`config.mk`:
```
export PLATFORM = ihp-sg13g2
export DESIGN_NAME = eth_ingress_arbiter
export DESIGN_NICKNAME = d
export VERILOG_FILES = /design/src/rtl/eth_parser_pkg.sv /design/src/rtl/eth_ingress_arbiter_rr_priority_select.sv /design/src/rtl/eth_ingress_arbiter.sv
export SDC_FILE = /design/constraint.sdc
export NUM_CORES = 1
export LEC_CHECK = 0
export ABC_CLOCK_PERIOD_IN_PS = 1400
export BUFFER_PORTS_ARGS = -buffer_cell sg13g2_buf_2
export CAP_MARGIN = 10
export CORE_MARGIN = 20
export CORE_UTILIZATION = 36
export CTS_BUF_LIST = sg13g2_buf_16
export CTS_CLUSTER_DIAMETER = 60
export DETAILED_ROUTE_END_ITERATION = 10
export HOLD_SLACK_MARGIN = 0.06
export PLACE_DENSITY = 0.95
export SYNTH_ARGS = -nofsm -noshare
export SYNTH_HDL_FRONTEND = slang
export SYNTH_SLANG_ARGS = --single-unit
```
`constraint.sdc`:
```
create_clock -name clk -period 1.4 [get_ports clk]
set_clock_uncertainty 0.1 [all_clocks]
set_input_delay 0.14 -clock clk [delete_from_list [all_inputs] [get_ports clk]]
set_output_delay 0.14 -clock clk [all_outputs]
set_load 0.02 [all_outputs]
```
`src/rtl/eth_parser_pkg.sv`:
```
// Shared types and constants for the Ethernet parser front end.
// Contents:
//   arb_state_t   - ingress arbiter FSM states (ARB_IDLE, ARB_GRANT)
//   ARB_CNT_WIDTH - width of the per-port granted-frame counters
//   rr_wrap()     - (base + off) mod n for round-robin scans, where
//                   base < n and off <= n
package eth_parser_pkg;

  typedef enum logic {
    ARB_IDLE  = 1'b0,
    ARB_GRANT = 1'b1
  } arb_state_t;

  localparam int ARB_CNT_WIDTH = 32;

  // Both operands are bounded, so one conditional subtract replaces a divider.
  function automatic int rr_wrap(input int base, input int off, input int n);
    int s;
    s = base + off;
    if (s >= n) s = s - n;
    return s;
  endfunction

endpackage

```
`src/rtl/eth_ingress_arbiter_rr_priority_select.sv`:
```
// rr_priority_select: combinational round-robin picker.
// Scans last_idx+1, last_idx+2, ... (mod NUM_PORTS). It returns the first
// requester it finds in that order.
// Ports:
//   req       in  NUM_PORTS  request vector
//   last_idx  in  PORT_W     most recently served index
//   grant_idx out PORT_W     selected index (0 when nothing requests)
//   any_req   out 1          at least one request bit is set
module rr_priority_select
  import eth_parser_pkg::*;
#(
  parameter int NUM_PORTS = 4,
  parameter int PORT_W    = (NUM_PORTS > 1) ? $clog2(NUM_PORTS) : 1
) (
  input  logic [NUM_PORTS-1:0] req,
  input  logic [PORT_W-1:0]    last_idx,
  output logic [PORT_W-1:0]    grant_idx,
  output logic                 any_req
);

  logic [PORT_W-1:0] cand;

  // Walk from the farthest offset back to the nearest one. The last hit
  // therefore becomes the closest requester after last_idx.
  always_comb begin
    grant_idx = '0;
    cand      = '0;
    any_req   = |req;
    for (int k = NUM_PORTS; k >= 1; k--) begin
      cand = PORT_W'(rr_wrap(int'(last_idx), k, NUM_PORTS));
      if (req[cand]) grant_idx = cand;
    end
  end

endmodule

```
`src/rtl/eth_ingress_arbiter.sv`:
```
// eth_ingress_arbiter: frame-granular round-robin mux. It shares the parser's
// single AXI-stream input among NUM_PORTS sources. A granted port keeps the
// output until its tlast beat handshakes, so frames never interleave. The
// arbiter spends one IDLE cycle between frames to choose the next port.
// Ports:
//   clk, rst         clock, asynchronous active-high reset
//   s_tdata/tvalid/tlast/tready   flattened per-port source streams
//   m_tdata/tvalid/tlast/tready   muxed stream toward the parser
//   m_tid            index of the port owning the beat (holds while idle)
//   grant_active     high while a frame is in progress
//   frames_granted   per-port 32-bit grant counters. This port exists only
//                    when the ETH_ARB_FRAME_CNT_EN macro is defined.
module eth_ingress_arbiter
  import eth_parser_pkg::*;
#(
  parameter  int NUM_PORTS  = 4,
  parameter  int DATA_WIDTH = 64,
  localparam int PORT_W     = (NUM_PORTS > 1) ? $clog2(NUM_PORTS) : 1
) (
  input  logic                            clk,
  input  logic                            rst,
  input  logic [NUM_PORTS*DATA_WIDTH-1:0] s_tdata,
  input  logic [NUM_PORTS-1:0]            s_tvalid,
  output logic [NUM_PORTS-1:0]            s_tready,
  input  logic [NUM_PORTS-1:0]            s_tlast,
  output logic [DATA_WIDTH-1:0]           m_tdata,
  output logic                            m_tvalid,
  input  logic                            m_tready,
  output logic                            m_tlast,
  output logic [PORT_W-1:0]               m_tid,
  output logic                            grant_active
`ifdef ETH_ARB_FRAME_CNT_EN
  ,
  output logic [NUM_PORTS*ARB_CNT_WIDTH-1:0] frames_granted
`endif
);

  arb_state_t        state_q, state_d;
  logic [PORT_W-1:0] grant_idx_q, grant_idx_d;
  logic [PORT_W-1:0] last_idx_q, last_idx_d;
  logic [PORT_W-1:0] sel_idx;
  logic              any_req;

  logic [NUM_PORTS-1:0][DATA_WIDTH-1:0] s_data_arr;
  assign s_data_arr = s_tdata;

  rr_priority_select #(.NUM_PORTS(NUM_PORTS), .PORT_W(PORT_W)) u_sel (
    .req       (s_tvalid),
    .last_idx  (last_idx_q),
    .grant_idx (sel_idx),
    .any_req   (any_req)
  );

  // grant_idx_q only changes when a new grant is taken. It therefore already
  // holds the last owner through the IDLE bubble.
  assign m_tid = grant_idx_q;

  always_comb begin
    state_d      = state_q;
    grant_idx_d  = grant_idx_q;
    last_idx_d   = last_idx_q;
    m_tvalid     = 1'b0;
    m_tlast      = 1'b0;
    m_tdata      = '0;
    s_tready     = '0;
    grant_active = 1'b0;
    case (state_q)
      ARB_IDLE: begin
        if (any_req) begin
          grant_idx_d = sel_idx;
          state_d     = ARB_GRANT;
        end
      end
      ARB_GRANT: begin
        grant_active          = 1'b1;
        m_tvalid              = s_tvalid[grant_idx_q];
        m_tlast               = s_tlast[grant_idx_q];
        m_tdata               = s_data_arr[grant_idx_q];
        s_tready[grant_idx_q] = m_tready;
        // Only the frame's final handshake releases the grant. A stalled
        // source keeps ownership indefinitely.
        if (m_tvalid && m_tready && m_tlast) begin
          last_idx_d = grant_idx_q;
          state_d    = ARB_IDLE;
        end
      end
      default: state_d = ARB_IDLE;
    endcase
  end

  // last_idx resets to the top port, so the first scan starts at port 0.
  always_ff @(posedge clk or posedge rst) begin
    if (rst) begin
      state_q     <= ARB_IDLE;
      grant_idx_q <= '0;
      last_idx_q  <= PORT_W'(NUM_PORTS - 1);
    end else begin
      state_q     <= state_d;
      grant_idx_q <= grant_idx_d;
      last_idx_q  <= last_idx_d;
    end
  end

`ifdef ETH_ARB_FRAME_CNT_EN
  logic [NUM_PORTS-1:0][ARB_CNT_WIDTH-1:0] cnt_q, cnt_d;

  // Count on the IDLE->GRANT edge. The counters wrap freely.
  always_comb begin
    cnt_d = cnt_q;
    if (state_q == ARB_IDLE && any_req)
      cnt_d[sel_idx] = cnt_q[sel_idx] + ARB_CNT_WIDTH'(1);
  end

  always_ff @(posedge clk or posedge rst) begin
    if (rst) cnt_q <= '0;
    else     cnt_q <= cnt_d;
  end

  assign frames_granted = cnt_q;
`endif

endmodule

```
==> After elaboration in Yosys (flattened, before gate mapping) <==
Cells that the tools add are included.
{ "classes": {"reduce_logical": 6, "addsub": 8, "bitwise_logic": 2, "muxes": 32, "magnitude_cmp": 10} }
{ "ops": {"columns": ["cell", "count"], "rows": [
  ["binary-select mux 64 bit (select 2 bit)", 1],
  ["two-way mux 64 bit", 2],
  ["two-way mux 2 bit", 8],
  ["less-than comparator 2 x 3 -> 1 bit, second input constant", 5],
  ["binary-select mux 1 bit (select 2 bit)", 6],
  ["two-way mux 1 bit", 12],
  ["greater-or-equal comparator 3 bit, second input constant", 3],
  ["subtractor 2 x 1 -> 2 bit, second input constant", 4],
  ["adder 2 x 2 -> 3 bit, second input constant", 2],
  ["adder 2 x 3 -> 4 bit, second input constant", 1],
  ["AND 4 bit", 1],
  ["greater-or-equal comparator 4 x 3 -> 1 bit, second input constant", 1],
  ["two-way mux 4 bit", 1],
  ["AND reduction 2 bit", 2],
  ["OR reduction 4 bit", 1],
  ["adder 2 x 1 -> 3 bit, second input constant", 1],
  ["logical AND 1 bit", 3],
  ["demux 1 bit (select 2 bit)", 1],
  ["greater-or-equal comparator 2 x 1 -> 1 bit, second input constant", 1],
  ["case mux 1 bit (2 select lines)", 1],
  ["inverter 1 bit", 1]
]} }
{ "word_totals": {"regBits": 5, "out_inout_bits": 73, "elab_cells": 61, "input_bits": 267} }

==> Depth between registers and ports, before layout <==
Gate-level depths: netlist (run 1).
{ "depth": {"depth_word": 9, "depth_mapped": 6, "depth_no_buf": 4} }

==> By module <==
A second synthesis (run 1) with hierarchy kept.
{ "hier_totals": {"hier_cells": 201, "area_unflattened_um2": 4031.6} }
{ "modules_own_cells": {"columns": ["module", "instances", "cells_per_inst", "area_per_inst_um2", "seq_area_each_um2"], "rows": [
  ["eth_ingress_arbiter", 1, 186, 3890.1, 244.9],
  ["rr_priority_select", 1, 15, 141.5, 0.0]
]} }

==> Least setup slack after synthesis (run 1) <==
No wires, ideal clock.
{ "synth_timing": {"kind": "reg-to-output", "startpoint": "register grant_idx_q[0], in the netlist m_tid[0]", "endpoint": "output port m_tdata[58]", "setup_slack_ps": 246, "t_required_ps": 1160, "stages_incl_launch_ff": 6, "arrival_ps": 914, "path_buffers": 3, "path_cell_list": "dfrbpq_1 buf_16 buf_8 buf_8 mux4_1 and2_1"} }
{ "synth_via": {"elab_chain_cells": 3} }
{ "synth_lines": {"columns": ["element", "line_no", "text"], "rows": [
  ["start, declared", "eth_ingress_arbiter.sv:39", "logic [PORT_W-1:0] grant_idx_q, grant_idx_d;"],
  ["start signal, assigned", "eth_ingress_arbiter.sv:99", "grant_idx_q <= grant_idx_d;"],
  ["binary-select mux 64 bit (select 2 bit)", "eth_ingress_arbiter.sv:78", "m_tdata = s_data_arr[grant_idx_q];"],
  ["two-way mux 64 bit (not written as such)", "eth_ingress_arbiter.sv:78", null],
  ["two-way mux 64 bit", "eth_ingress_arbiter.sv:67", "case (state_q)"],
  ["end, declared", "eth_ingress_arbiter.sv:26", "output logic [DATA_WIDTH-1:0] m_tdata,"]
]} }
No other way between the ends. The select of a mux whose other input is x is not followed.

==> Final worst setup path (run 1) <==
{ "layout_timing": {"startpoint": "register grant_idx_q[0], in the netlist m_tid[0]", "endpoint": "output port m_tdata[43]"} }
The elaborated chain is that of the path after synthesis.

==> results of run 1 <==
worst paths after layout:
kind                                      startpoint                         to  slack (ns)  depth (start not counted)
max                             m_tid[0]$_DFFE_PP0P_                m_tdata[43]        0.08                          5
min                                         m_tready  last_idx_q[0]$_DFFE_PP1P_        0.19                          3
max reg2reg                     m_tid[1]$_DFFE_PP0P_  last_idx_q[1]$_DFFE_PP1P_        0.22                          4
min reg2reg                last_idx_q[0]$_DFFE_PP1P_  last_idx_q[0]$_DFFE_PP1P_        0.20                          2
max in group asynchronous                        rst       m_tid[0]$_DFFE_PP0P_        0.96                          2
min in group asynchronous                        rst          state_q$_DFF_PP0_        0.22                          2
per-layer routing:
layer | share of wire, % | track usage [%] | vias to the layer above
Metal4 | 3.6 | 0.563 | 0
Metal5 | 0 | 0 | -
Metal1 | - | - | 1601
Metal3 | 42 | 18.6 | 142
Metal2 | 54 | 32.6 | 1411
critical path, stage by stage (launching register included):
cell      delay [ns]
dfrbpq_1        0.19
buf_2           0.14
buf_2           0.18
mux4_1          0.27
and2_1          0.08
buf_2           0.10
repair_timing:
item,4_1_cts,5_1_grt
hold buffers,0,0
hold endpoints to repair,0,0
setup endpoints to repair,0,11
gates resized for setup,0,2
metrics by stage:
stage	hold slack [ns]	worst slack (ns)	power [µW]
floorplan	0.171	0.246	4330
global placement	0.192	0.184	5780
detailed placement	0.203	0.163	5940
CTS	0.184	0.0272	6340
global route	0.203	0.00858	6620
finish	0.187	0.0767	6340
cells in the final DEF (no fill, tap or decap):
cell / count
a21o_1: 1
a221oi_1: 1
and2_1: 69
buf_1: 37
buf_16: 3
buf_2: 347
buf_4: 5
buf_8: 6
dfrbpq_1: 5
inv_1: 3
mux2_1: 2
mux4_1: 66
nand2_1: 4
nand2b_1: 2
nand3_1: 2
nand4_1: 1
nor2_1: 7
nor2b_1: 1
nor3_1: 2
o21ai_1: 4
cell families after synthesis:
| logic type | count (synthesis) |
|---|---|
| and+or+nand+nor | 88 |
| muxes | 68 |
| DFF | 5 |
| buffers and inverters | 27 |
| AOI/OAI and AO/OA | 6 |
area by class of cell:
type | count | area share, %
sequential | 5 | 3.30
multi-input combinational | 162 | 45.7
clock inverter | 1 | 0.0733
inverter | 2 | 0.147
clock buffer | 3 | 1.83
timing repair buffer | 395 | 48.9
where the power goes:
group	total, µW	switching, µW	internal [µW]
Combinational	5630	2390	3240
Sequential	333	51.4	281
Clock	377	64.6	313
flip-flops by register name, summed over array words and instances, names as in the netlist:
| signal | count |
|---|---|
| state_q | 1 |
| last_idx_q | 2 |
| m_tid | 2 |
==> impl_metrics.py, run 1 <==
metrics = {
    "status": {
        "status": "finished clean",
    },
    "final_layout": {
        "finalInstanceArea_mm2": 0.00742,
        "layout.cells.non_filler": 568,
        "drive_above_1_share_pct": 63.6,
        "fin_util_pct": 68.9,
        "antenna_cells": 0,
        "fin_nets": 836,
        "area_growth_pct": 83.9,
        "multi_input_comb_area_mm2": 0.00339,
        "nFillCells": 554,
        "seqCellArea_um2": 245,
    },
    "route": {
        "ant_nets": 0,
        "vias_per_cell": 5.55,
        "drt-total-wl_mm": 20.8,
        "metal2_length_mm": 11.2,
        "drc": 0,
        "route.metal4.wl_um": 756,
        "drt_iter0_markers": 185,
        "wl_metal3_mm": 8.81,
        "post_drt_wl_per_cell_um": 36.6,
        "via_count": 3154,
        "drtPass1Iterations": 4,
    },
    "yosys": {
        "synthFlopType": "dfrbpq_1",
        "yosys.area_share.simple_pct": 19.3,
        "yosysMostFrequentCell": "and2_1",
        "synth_compound_area_share_pct": 1.57,
        "ys_seq_area_share_pct": 6.07,
        "synth_cell_types": 20,
        "syn_nets": 461,
        "ys_seq_elements": 5,
        "synth_top_area_share_pct": 62.3,
        "syn_inst": 194,
        "synthMuxAreaShare_pct": 63.2,
        "syn_area_mm2": 0.00404,
        "yosysTopAreaCell": "mux4_1",
        "avgSynthCellArea_um2": 20.8,
        "synth.area.top_cells": "mux4_1 62%, and2_1 16%, dfrbpq_1 6.1%",
        "synthXorXnorAreaFrac_pct": 0,
        "ys_warn_count": 1,
        "synth_common_cells": "69 x and2_1, 66 x mux4_1, 8 x buf_8",
        "synth_comb_area_leader": "multiplexers",
    },
    "flow_run": {
        "maxCapViolCount": 0,
    },
    "grt": {
        "antenna_found_initial": 0,
        "grt.total_usage_pct": 12.5,
        "grt_pass1_wl_mm": 28.4,
        "grt_overflow": 0,
        "grt_max_degree": 9,
        "grt_pass1_vias": 3257,
    },
    "sta": {
        "drv_fanout": 0,
        "slew_headroom_pct": 90.8,
        "final_max_slew_viol_count": 0,
        "worstMarginPinSlew_ns": 0.231,
        "rsz0062_at_grt": "no",
        "finalSetupViolCount": 0,
        "period_needed_ns": 1.32,
        "fin_tns_setup_ns": 0,
        "hold_viol": 0,
        "clock.fmax_ghz": 0.756,
        "fin_crit_sh_pct": 94.5,
    },
    "clocking": {
        "clk_pin_slew_ns": 0.02,
        "clock_latency_ns": 0.12,
        "clock-sinks": 5,
        "post-cts-setup-buffer-count": 0,
        "cts-buffers-inserted": 3,
        "htreeDepth": 1,
        "cts_tree": "done",
        "clock_path_buffers": 2,
        "cts_root_buffer": "buf_16",
    },
    "pwr": {
        "power-per-cell-area_mw_per_mm2": 854,
        "cellLeakagePower_uw": 0.276,
        "peakVddDrop_mv": 7.52,
    },
    "placed_design": {
        "dp_hpwl_mm": 19.1,
        "port_buffers": 339,
        "dp_cells": 564,
        "dpl_cell_area_mm2": 0.00727,
        "gp_congestion": 0.652,
    },
    "hold_path": {
        "hold_path.class": "input pin to register",
    },
    "worst_setup_path": {
        "cp-end-kind": "output pin",
        "path_class": "register to output pin",
        "crit_path_max_fanout": 8,
        "arrival_ns": 1.08,
        "cp.required_ns": 1.16,
        "startpoint_type": "register",
    },
    "floorplan": {
        "die-area_mm2": 0.0213,
        "die_y_um": 146,
        "start_util_pct": 37.4,
        "die_w_um": 146,
        "placement_rows": 27,
        "pin_count": 340,
        "core_area_mm2": 0.0108,
        "nWellTaps": 0,
    },
}
No activity file was read; power rests on OpenSTA's default activity.
==> run 2: changes to the inputs <==
--- a/config.mk
+++ b/config.mk
@@ -6,15 +6,16 @@
 export NUM_CORES = 1
 export LEC_CHECK = 0
 export ABC_CLOCK_PERIOD_IN_PS = 1400
-export BUFFER_PORTS_ARGS = -buffer_cell sg13g2_buf_2
 export CAP_MARGIN = 10
 export CORE_MARGIN = 20
-export CORE_UTILIZATION = 36
+export CORE_UTILIZATION = 45
 export CTS_BUF_LIST = sg13g2_buf_16
 export CTS_CLUSTER_DIAMETER = 60
 export DETAILED_ROUTE_END_ITERATION = 10
+export DONT_BUFFER_PORTS = 1
 export HOLD_SLACK_MARGIN = 0.06
-export PLACE_DENSITY = 0.95
+export PLACE_DENSITY = 0.69
+export SETUP_SLACK_MARGIN = 0.5
 export SYNTH_ARGS = -nofsm -noshare
 export SYNTH_HDL_FRONTEND = slang
 export SYNTH_SLANG_ARGS = --single-unit
==> impl_metrics.py, run 2 (synthesized netlist as in run 1, its figures left out) <==
metrics = {
    "pwr": {
        "swShare_pct": 36.9,
        "pwr-share-comb_pct": 88.2,
        "peakVddDrop_mv": 10.8,
        "internal-power_uw": 3930,
        "p_clk_share_pct": 6.0,
        "cellLeakagePower_uw": 0.275,
        "power-per-cell-area_mw_per_mm2": 1240,
        "power.switching_uw": 2290,
        "share_seq_of_total_power_pct": 5.7,
    },
    "sta": {
        "clock.fmax_ghz": 0.844,
        "fin_crit_sh_pct": 84.6,
        "fin_tns_setup_ns": 0,
        "period_needed_ns": 1.18,
        "rsz0062_at_grt": "yes",
        "hold_viol": 0,
        "fin_ws_ns": 0.215,
        "drv_fanout": 0,
        "finalSetupViolCount": 0,
        "worstMarginPinSlew_ns": 0.228,
        "slew_headroom_pct": 90.9,
        "final_max_slew_viol_count": 0,
    },
    "route": {
        "route.metal4.wl_um": 181,
        "via_count": 1898,
        "ant_nets": 0,
        "drtPass1Iterations": 5,
        "post_drt_wl_per_cell_um": 69.1,
        "vias_per_cell": 8.25,
        "metal2_length_mm": 8.79,
        "drt-total-wl_mm": 15.9,
        "drc": 0,
        "drt_iter0_markers": 136,
        "wl_metal3_mm": 6.92,
    },
    "grt": {
        "antenna_found_initial": 0,
        "grt_pass1_vias": 1962,
        "grt.total_usage_pct": 11.1,
        "grt_overflow": 0,
        "grt_max_degree": 9,
        "grt_pass1_wl_mm": 20.9,
    },
    "worst_setup_path": {
        "crit_path_max_fanout": 6,
        "critical_path.max_stage_delay_ns": 0.23,
        "cp-startpoint": "m_tid[0]$_DFFE_PP0P_",
        "arrival_ns": 0.94,
        "crit_buf_inv": 3,
        "worst_r2r_path_depth": 6,
        "cp_common_cell": "buf_16",
        "r2r_slack_ns": 0.26,
        "reg2reg_from": "m_tid[1]$_DFFE_PP0P_",
        "rr_endpoint": "last_idx_q[0]$_DFFE_PP1P_",
        "startpoint_type": "register",
        "cp.required_ns": 1.16,
        "crit_family": "buffers and inverters",
        "cp-end-kind": "output pin",
        "path_cells": "buf_8 > buf_16 > buf_16 > mux4_1 > and2_2",
        "path_class": "register to output pin",
        "cp_slowest_cell": "dfrbpq_2",
    },
    "hold_path": {
        "hold_path.class": "input pin to register",
        "hold_end": "last_idx_q[1]$_DFFE_PP1P_",
        "holdPathStages": 3,
        "holdCritStartpoint": "m_tready",
    },
    "placed_design": {
        "place_ws_ns": 0.198,
        "dp_hpwl_mm": 14.5,
        "gp_congestion": 0.681,
        "port_buffers": 0,
    },
    "clocking": {
        "cts-buffers-inserted": 3,
        "clk_pin_slew_ns": 0.02,
        "clock-sinks": 5,
        "clock_path_buffers": 2,
        "cts_tree": "done",
        "htreeDepth": 1,
        "holdBufCountCts": 0,
        "cts_root_buffer": "buf_16",
        "clock_latency_ns": 0.12,
    },
    "final_layout": {
        "drive_above_1_share_pct": 50.0,
        "fin_nets": 498,
        "area_growth_pct": 24.8,
        "final_cell_mix": "66 x mux4_1, 66 x and2_2, 20 x buf_1",
        "antenna_cells": 0,
    },
    "floorplan": {
        "start_util_pct": 47.3,
        "pin_count": 340,
        "die_w_um": 135,
        "core_area_mm2": 0.00853,
        "nWellTaps": 0,
        "die_y_um": 135,
        "placement_rows": 24,
        "die-area_mm2": 0.0181,
    },
    "status": {
        "status": "finished clean",
    },
    "flow_run": {
        "maxCapViolCount": 0,
    },
}
## run 2: worst max-delay path by stage
| stage | end | slack, ns | depth (start not counted) |
|---|---|---|---|
| 2_1_floorplan | m_tdata[58] | 0.36 | 5 |
| 5_1_grt | m_tdata[42] | 0.18 | 5 |
| 6_report | m_tdata[61] | 0.22 | 5 |
| 3_5_place_dp | m_tdata[13] | 0.20 | 4 |
| 3_3_place_gp | m_tdata[13] | 0.22 | 4 |
| 4_1_cts | m_tdata[40] | 0.18 | 5 |
## run 2: routing by layer
metal / global-route usage [%] / vias up / part of all wire [%]
Metal4: 0 / 0 / 1.1
Metal2: 28.3 / 944 / 55
Metal5: 0 / - / 0
Metal1: - / 919 / -
Metal3: 17.3 / 35 / 44
## run 2: what timing repair did
item                       4_1_cts  5_1_grt
setup endpoints to repair       76       76
pin swaps                        6        1
gates resized for setup         51       10
setup buffers                   12       10
## run 2: worst min-delay path: cells and delay by family
| family | cells | cell delay (ns) |
|---|---|---|
| buf+inv | 1 | 0.10 |
| compound gates | 1 | 0.05 |
| simple gates | 1 | 0.04 |
## run 2: power groups by stage
stage | logic (µW) | registers [µW] | clock network, µW
after floorplan | 4370 | 339 | 0
after global placement | 4590 | 359 | 0
after detailed placement | 4610 | 360 | 0
after CTS | 5310 | 375 | 379
after global routing | 5710 | 372 | 389
final | 5490 | 358 | 376
## run 2: cell type report
type	instances	area [µm²]
Multi-Input combinational cell	162	3540
Fill cell	412	3500
Timing Repair Buffer	57	1080
Sequential cell	5	250
Clock buffer	3	136
Inverter	2	23.6
Clock inverter	1	5.44
## run 2: metrics by stage
stage          cells  hold WS, ns  power (µW)  cell area (µm²)  util [%]
2_1_floorplan    194        0.171        4710             4290         -
3_3_place_gp     204        0.196        4950             4160      48.7
3_5_place_dp     204        0.203        4970             4160      48.7
4_1_cts          220        0.144        6070             4870      57.0
6_report         230        0.153        6220             5040      59.0
5_1_grt          230        0.156        6470             5040      59.0
==> run 3: changes to the inputs <==
--- a/config.mk
+++ b/config.mk
@@ -5,7 +5,7 @@
 export SDC_FILE = /design/constraint.sdc
 export NUM_CORES = 1
 export LEC_CHECK = 0
-export ABC_CLOCK_PERIOD_IN_PS = 1400
+export ABC_CLOCK_PERIOD_IN_PS = 1220
 export CAP_MARGIN = 10
 export CORE_MARGIN = 20
 export CORE_UTILIZATION = 45
==> constraint.sdc (replaced) <==
create_clock -name clk -period 1.22 [get_ports clk]
set_clock_uncertainty 0.1 [all_clocks]
set_input_delay 0.122 -clock clk [delete_from_list [all_inputs] [get_ports clk]]
set_output_delay 0.122 -clock clk [all_outputs]
set_load 0.02 [all_outputs]
==> impl_metrics.py, run 3 (synthesized netlist as in run 1, its figures left out) <==
metrics = {
    "final_layout": {
        "nFillCells": 405,
        "area_growth_pct": 23.1,
        "drive_above_1_share_pct": 50.4,
        "fin_nets": 496,
        "antenna_cells": 0,
        "final_cell_mix": "66 x mux4_1, 66 x and2_2, 18 x buf_1",
    },
    "flow_run": {
        "maxCapViolCount": 0,
    },
    "worst_setup_path": {
        "crit_path_max_fanout": 7,
        "critical_path.max_stage_delay_ns": 0.25,
        "crit_path_end": "m_tdata[26]",
        "r2r_slack_ns": 0.11,
        "startpoint_type": "register",
        "cp-startpoint": "m_tid[0]$_DFFE_PP0P_",
        "path_class": "register to output pin",
        "worst_r2r_path_depth": 7,
        "crit_buf_inv": 2,
        "cp.required_ns": 1.00,
        "path_depth": 4,
        "crit_family": "flip-flops",
        "cp-end-kind": "output pin",
        "rr_endpoint": "last_idx_q[1]$_DFFE_PP1P_",
        "reg2reg_from": "m_tid[0]$_DFFE_PP0P_",
        "cp_slowest_cell": "dfrbpq_2",
        "path_cells": "buf_16 > buf_8 > mux4_1 > and2_2",
        "arrival_ns": 0.93,
    },
    "route": {
        "route.metal4.wl_um": 210,
        "wl_metal3_mm": 7.39,
        "post_drt_wl_per_cell_um": 70.8,
        "drt-total-wl_mm": 16.1,
        "metal2_length_mm": 8.54,
        "vias_per_cell": 8.41,
        "drt_iter0_markers": 107,
        "ant_nets": 0,
        "drc": 0,
        "via_count": 1918,
        "drtPass1Iterations": 4,
    },
    "floorplan": {
        "pin_count": 340,
        "die_w_um": 135,
        "die_y_um": 135,
        "nWellTaps": 0,
        "die-area_mm2": 0.0181,
        "core_area_mm2": 0.00853,
        "placement_rows": 24,
        "start_util_pct": 47.3,
    },
    "sta": {
        "fin_tns_setup_ns": 0,
        "slew_headroom_pct": 92.8,
        "hold_viol": 0,
        "worstMarginPinSlew_ns": 0.180,
        "drv_fanout": 0,
        "period_needed_ns": 1.15,
        "rsz0062_at_grt": "yes",
        "finalSetupViolCount": 0,
        "final_max_slew_viol_count": 0,
        "clock.fmax_ghz": 0.870,
        "fin_crit_sh_pct": 94.2,
    },
    "grt": {
        "grt_pass1_wl_mm": 21.1,
        "grt_max_degree": 9,
        "grt_overflow": 0,
        "antenna_found_initial": 0,
        "grt_pass1_vias": 2000,
        "grt.total_usage_pct": 11.2,
    },
    "placed_design": {
        "gp_congestion": 0.733,
        "port_buffers": 0,
        "dp_hpwl_mm": 14.7,
    },
    "pwr": {
        "swShare_pct": 37.6,
        "peakVddDrop_mv": 10.8,
        "pwr-share-comb_pct": 87.9,
        "internal-power_uw": 4370,
        "finalPower_uw": 6990,
        "share_seq_of_total_power_pct": 5.9,
        "p_clk_share_pct": 6.2,
        "power.switching_uw": 2630,
        "power-per-cell-area_mw_per_mm2": 1410,
        "cellLeakagePower_uw": 0.281,
    },
    "clocking": {
        "htreeDepth": 1,
        "cts_root_buffer": "buf_16",
        "cts-buffers-inserted": 3,
        "holdBufCountCts": 0,
        "clock_latency_ns": 0.12,
        "clk_pin_slew_ns": 0.02,
        "clock-sinks": 5,
        "cts_tree": "done",
        "clock_path_buffers": 2,
    },
    "hold_path": {
        "hold_path.class": "input pin to register",
        "holdPathStages": 3,
    },
    "status": {
        "status": "finished clean",
    },
}
run 3: cell types whose count changed in the layout (fill, tap and decap cells not counted):
cell,change
nand2_2,+1
buf_2,+4
inv_1,+1
buf_8,-6
buf_1,-2
buf_4,+1
nand2_1,-1
buf_16,+1
inv_8,-1
run 3: power by group through the flow:
stage / sequential, µW / combinational, µW / clock, µW
2_1_floorplan: 393 / 5030 / 0
3_3_place_gp: 422 / 5320 / 0
3_5_place_dp: 424 / 5370 / 0
4_1_cts: 416 / 6090 / 435
5_1_grt: 426 / 6390 / 441
6_report: 413 / 6150 / 432
run 3: worst min path at each step:
stage / end / from / slack, ns
floorplan: last_idx_q[0]$_DFFE_PP1P_ / last_idx_q[0]$_DFFE_PP1P_ / 0.17
global placement: last_idx_q[0]$_DFFE_PP1P_ / last_idx_q[0]$_DFFE_PP1P_ / 0.19
detailed placement: last_idx_q[0]$_DFFE_PP1P_ / last_idx_q[0]$_DFFE_PP1P_ / 0.20
CTS: last_idx_q[1]$_DFFE_PP1P_ / m_tready / 0.13
global route: state_q$_DFF_PP0_ / rst / 0.15
finish: last_idx_q[0]$_DFFE_PP1P_ / m_tready / 0.14
run 3: repair_timing:
action | in CTS | in global routing
resized for setup | 45 | 7
setup endpoints to repair | 78 | 78
setup buffers | 15 | 1
pin swaps | 5 | 2
run 3: layout make-up:
class / instances / area (µm²) / share of cell area, %
Multi-Input combinational cell: 162 / 3540 / 71.3
Timing Repair Buffer: 55 / 1020 / 20.6
Sequential cell: 5 / 250 / 5.04
Clock buffer: 3 / 136 / 2.74
Inverter: 2 / 10.9 / 0.219
Clock inverter: 1 / 5.44 / 0.110
run 3: through the flow:
| step | setup WS, ns | util [%] | instance area (µm²) | hold WS (ns) | cells |
|---|---|---|---|---|---|
| after floorplan | 0.196 | - | 4310 | 0.171 | 194 |
| after global placement | 0.0932 | 49.4 | 4210 | 0.187 | 208 |
| after detailed placement | 0.0666 | 49.4 | 4210 | 0.196 | 208 |
| after CTS | 0.0567 | 57.4 | 4900 | 0.125 | 227 |
| after global routing | 0.0315 | 58.2 | 4970 | 0.146 | 228 |
| final | 0.0704 | 58.2 | 4970 | 0.137 | 228 |
run 3: tightest hold or removal path, delay by kind of cell:
family / cells / cell delay (ns)
buffers and inverters: 1 / 0.10
AO/OA/AOI/OAI: 1 / 0.05
AND/OR/NAND/NOR: 1 / 0.04
run 3: per-layer routing:
layer | up-vias | track usage, % | share of wire [%]
Metal1 | 914 | - | -
Metal2 | 956 | 28.5 | 53
Metal3 | 48 | 17.7 | 46
Metal4 | 0 | 0.132 | 1.3
Metal5 | - | 0 | 0
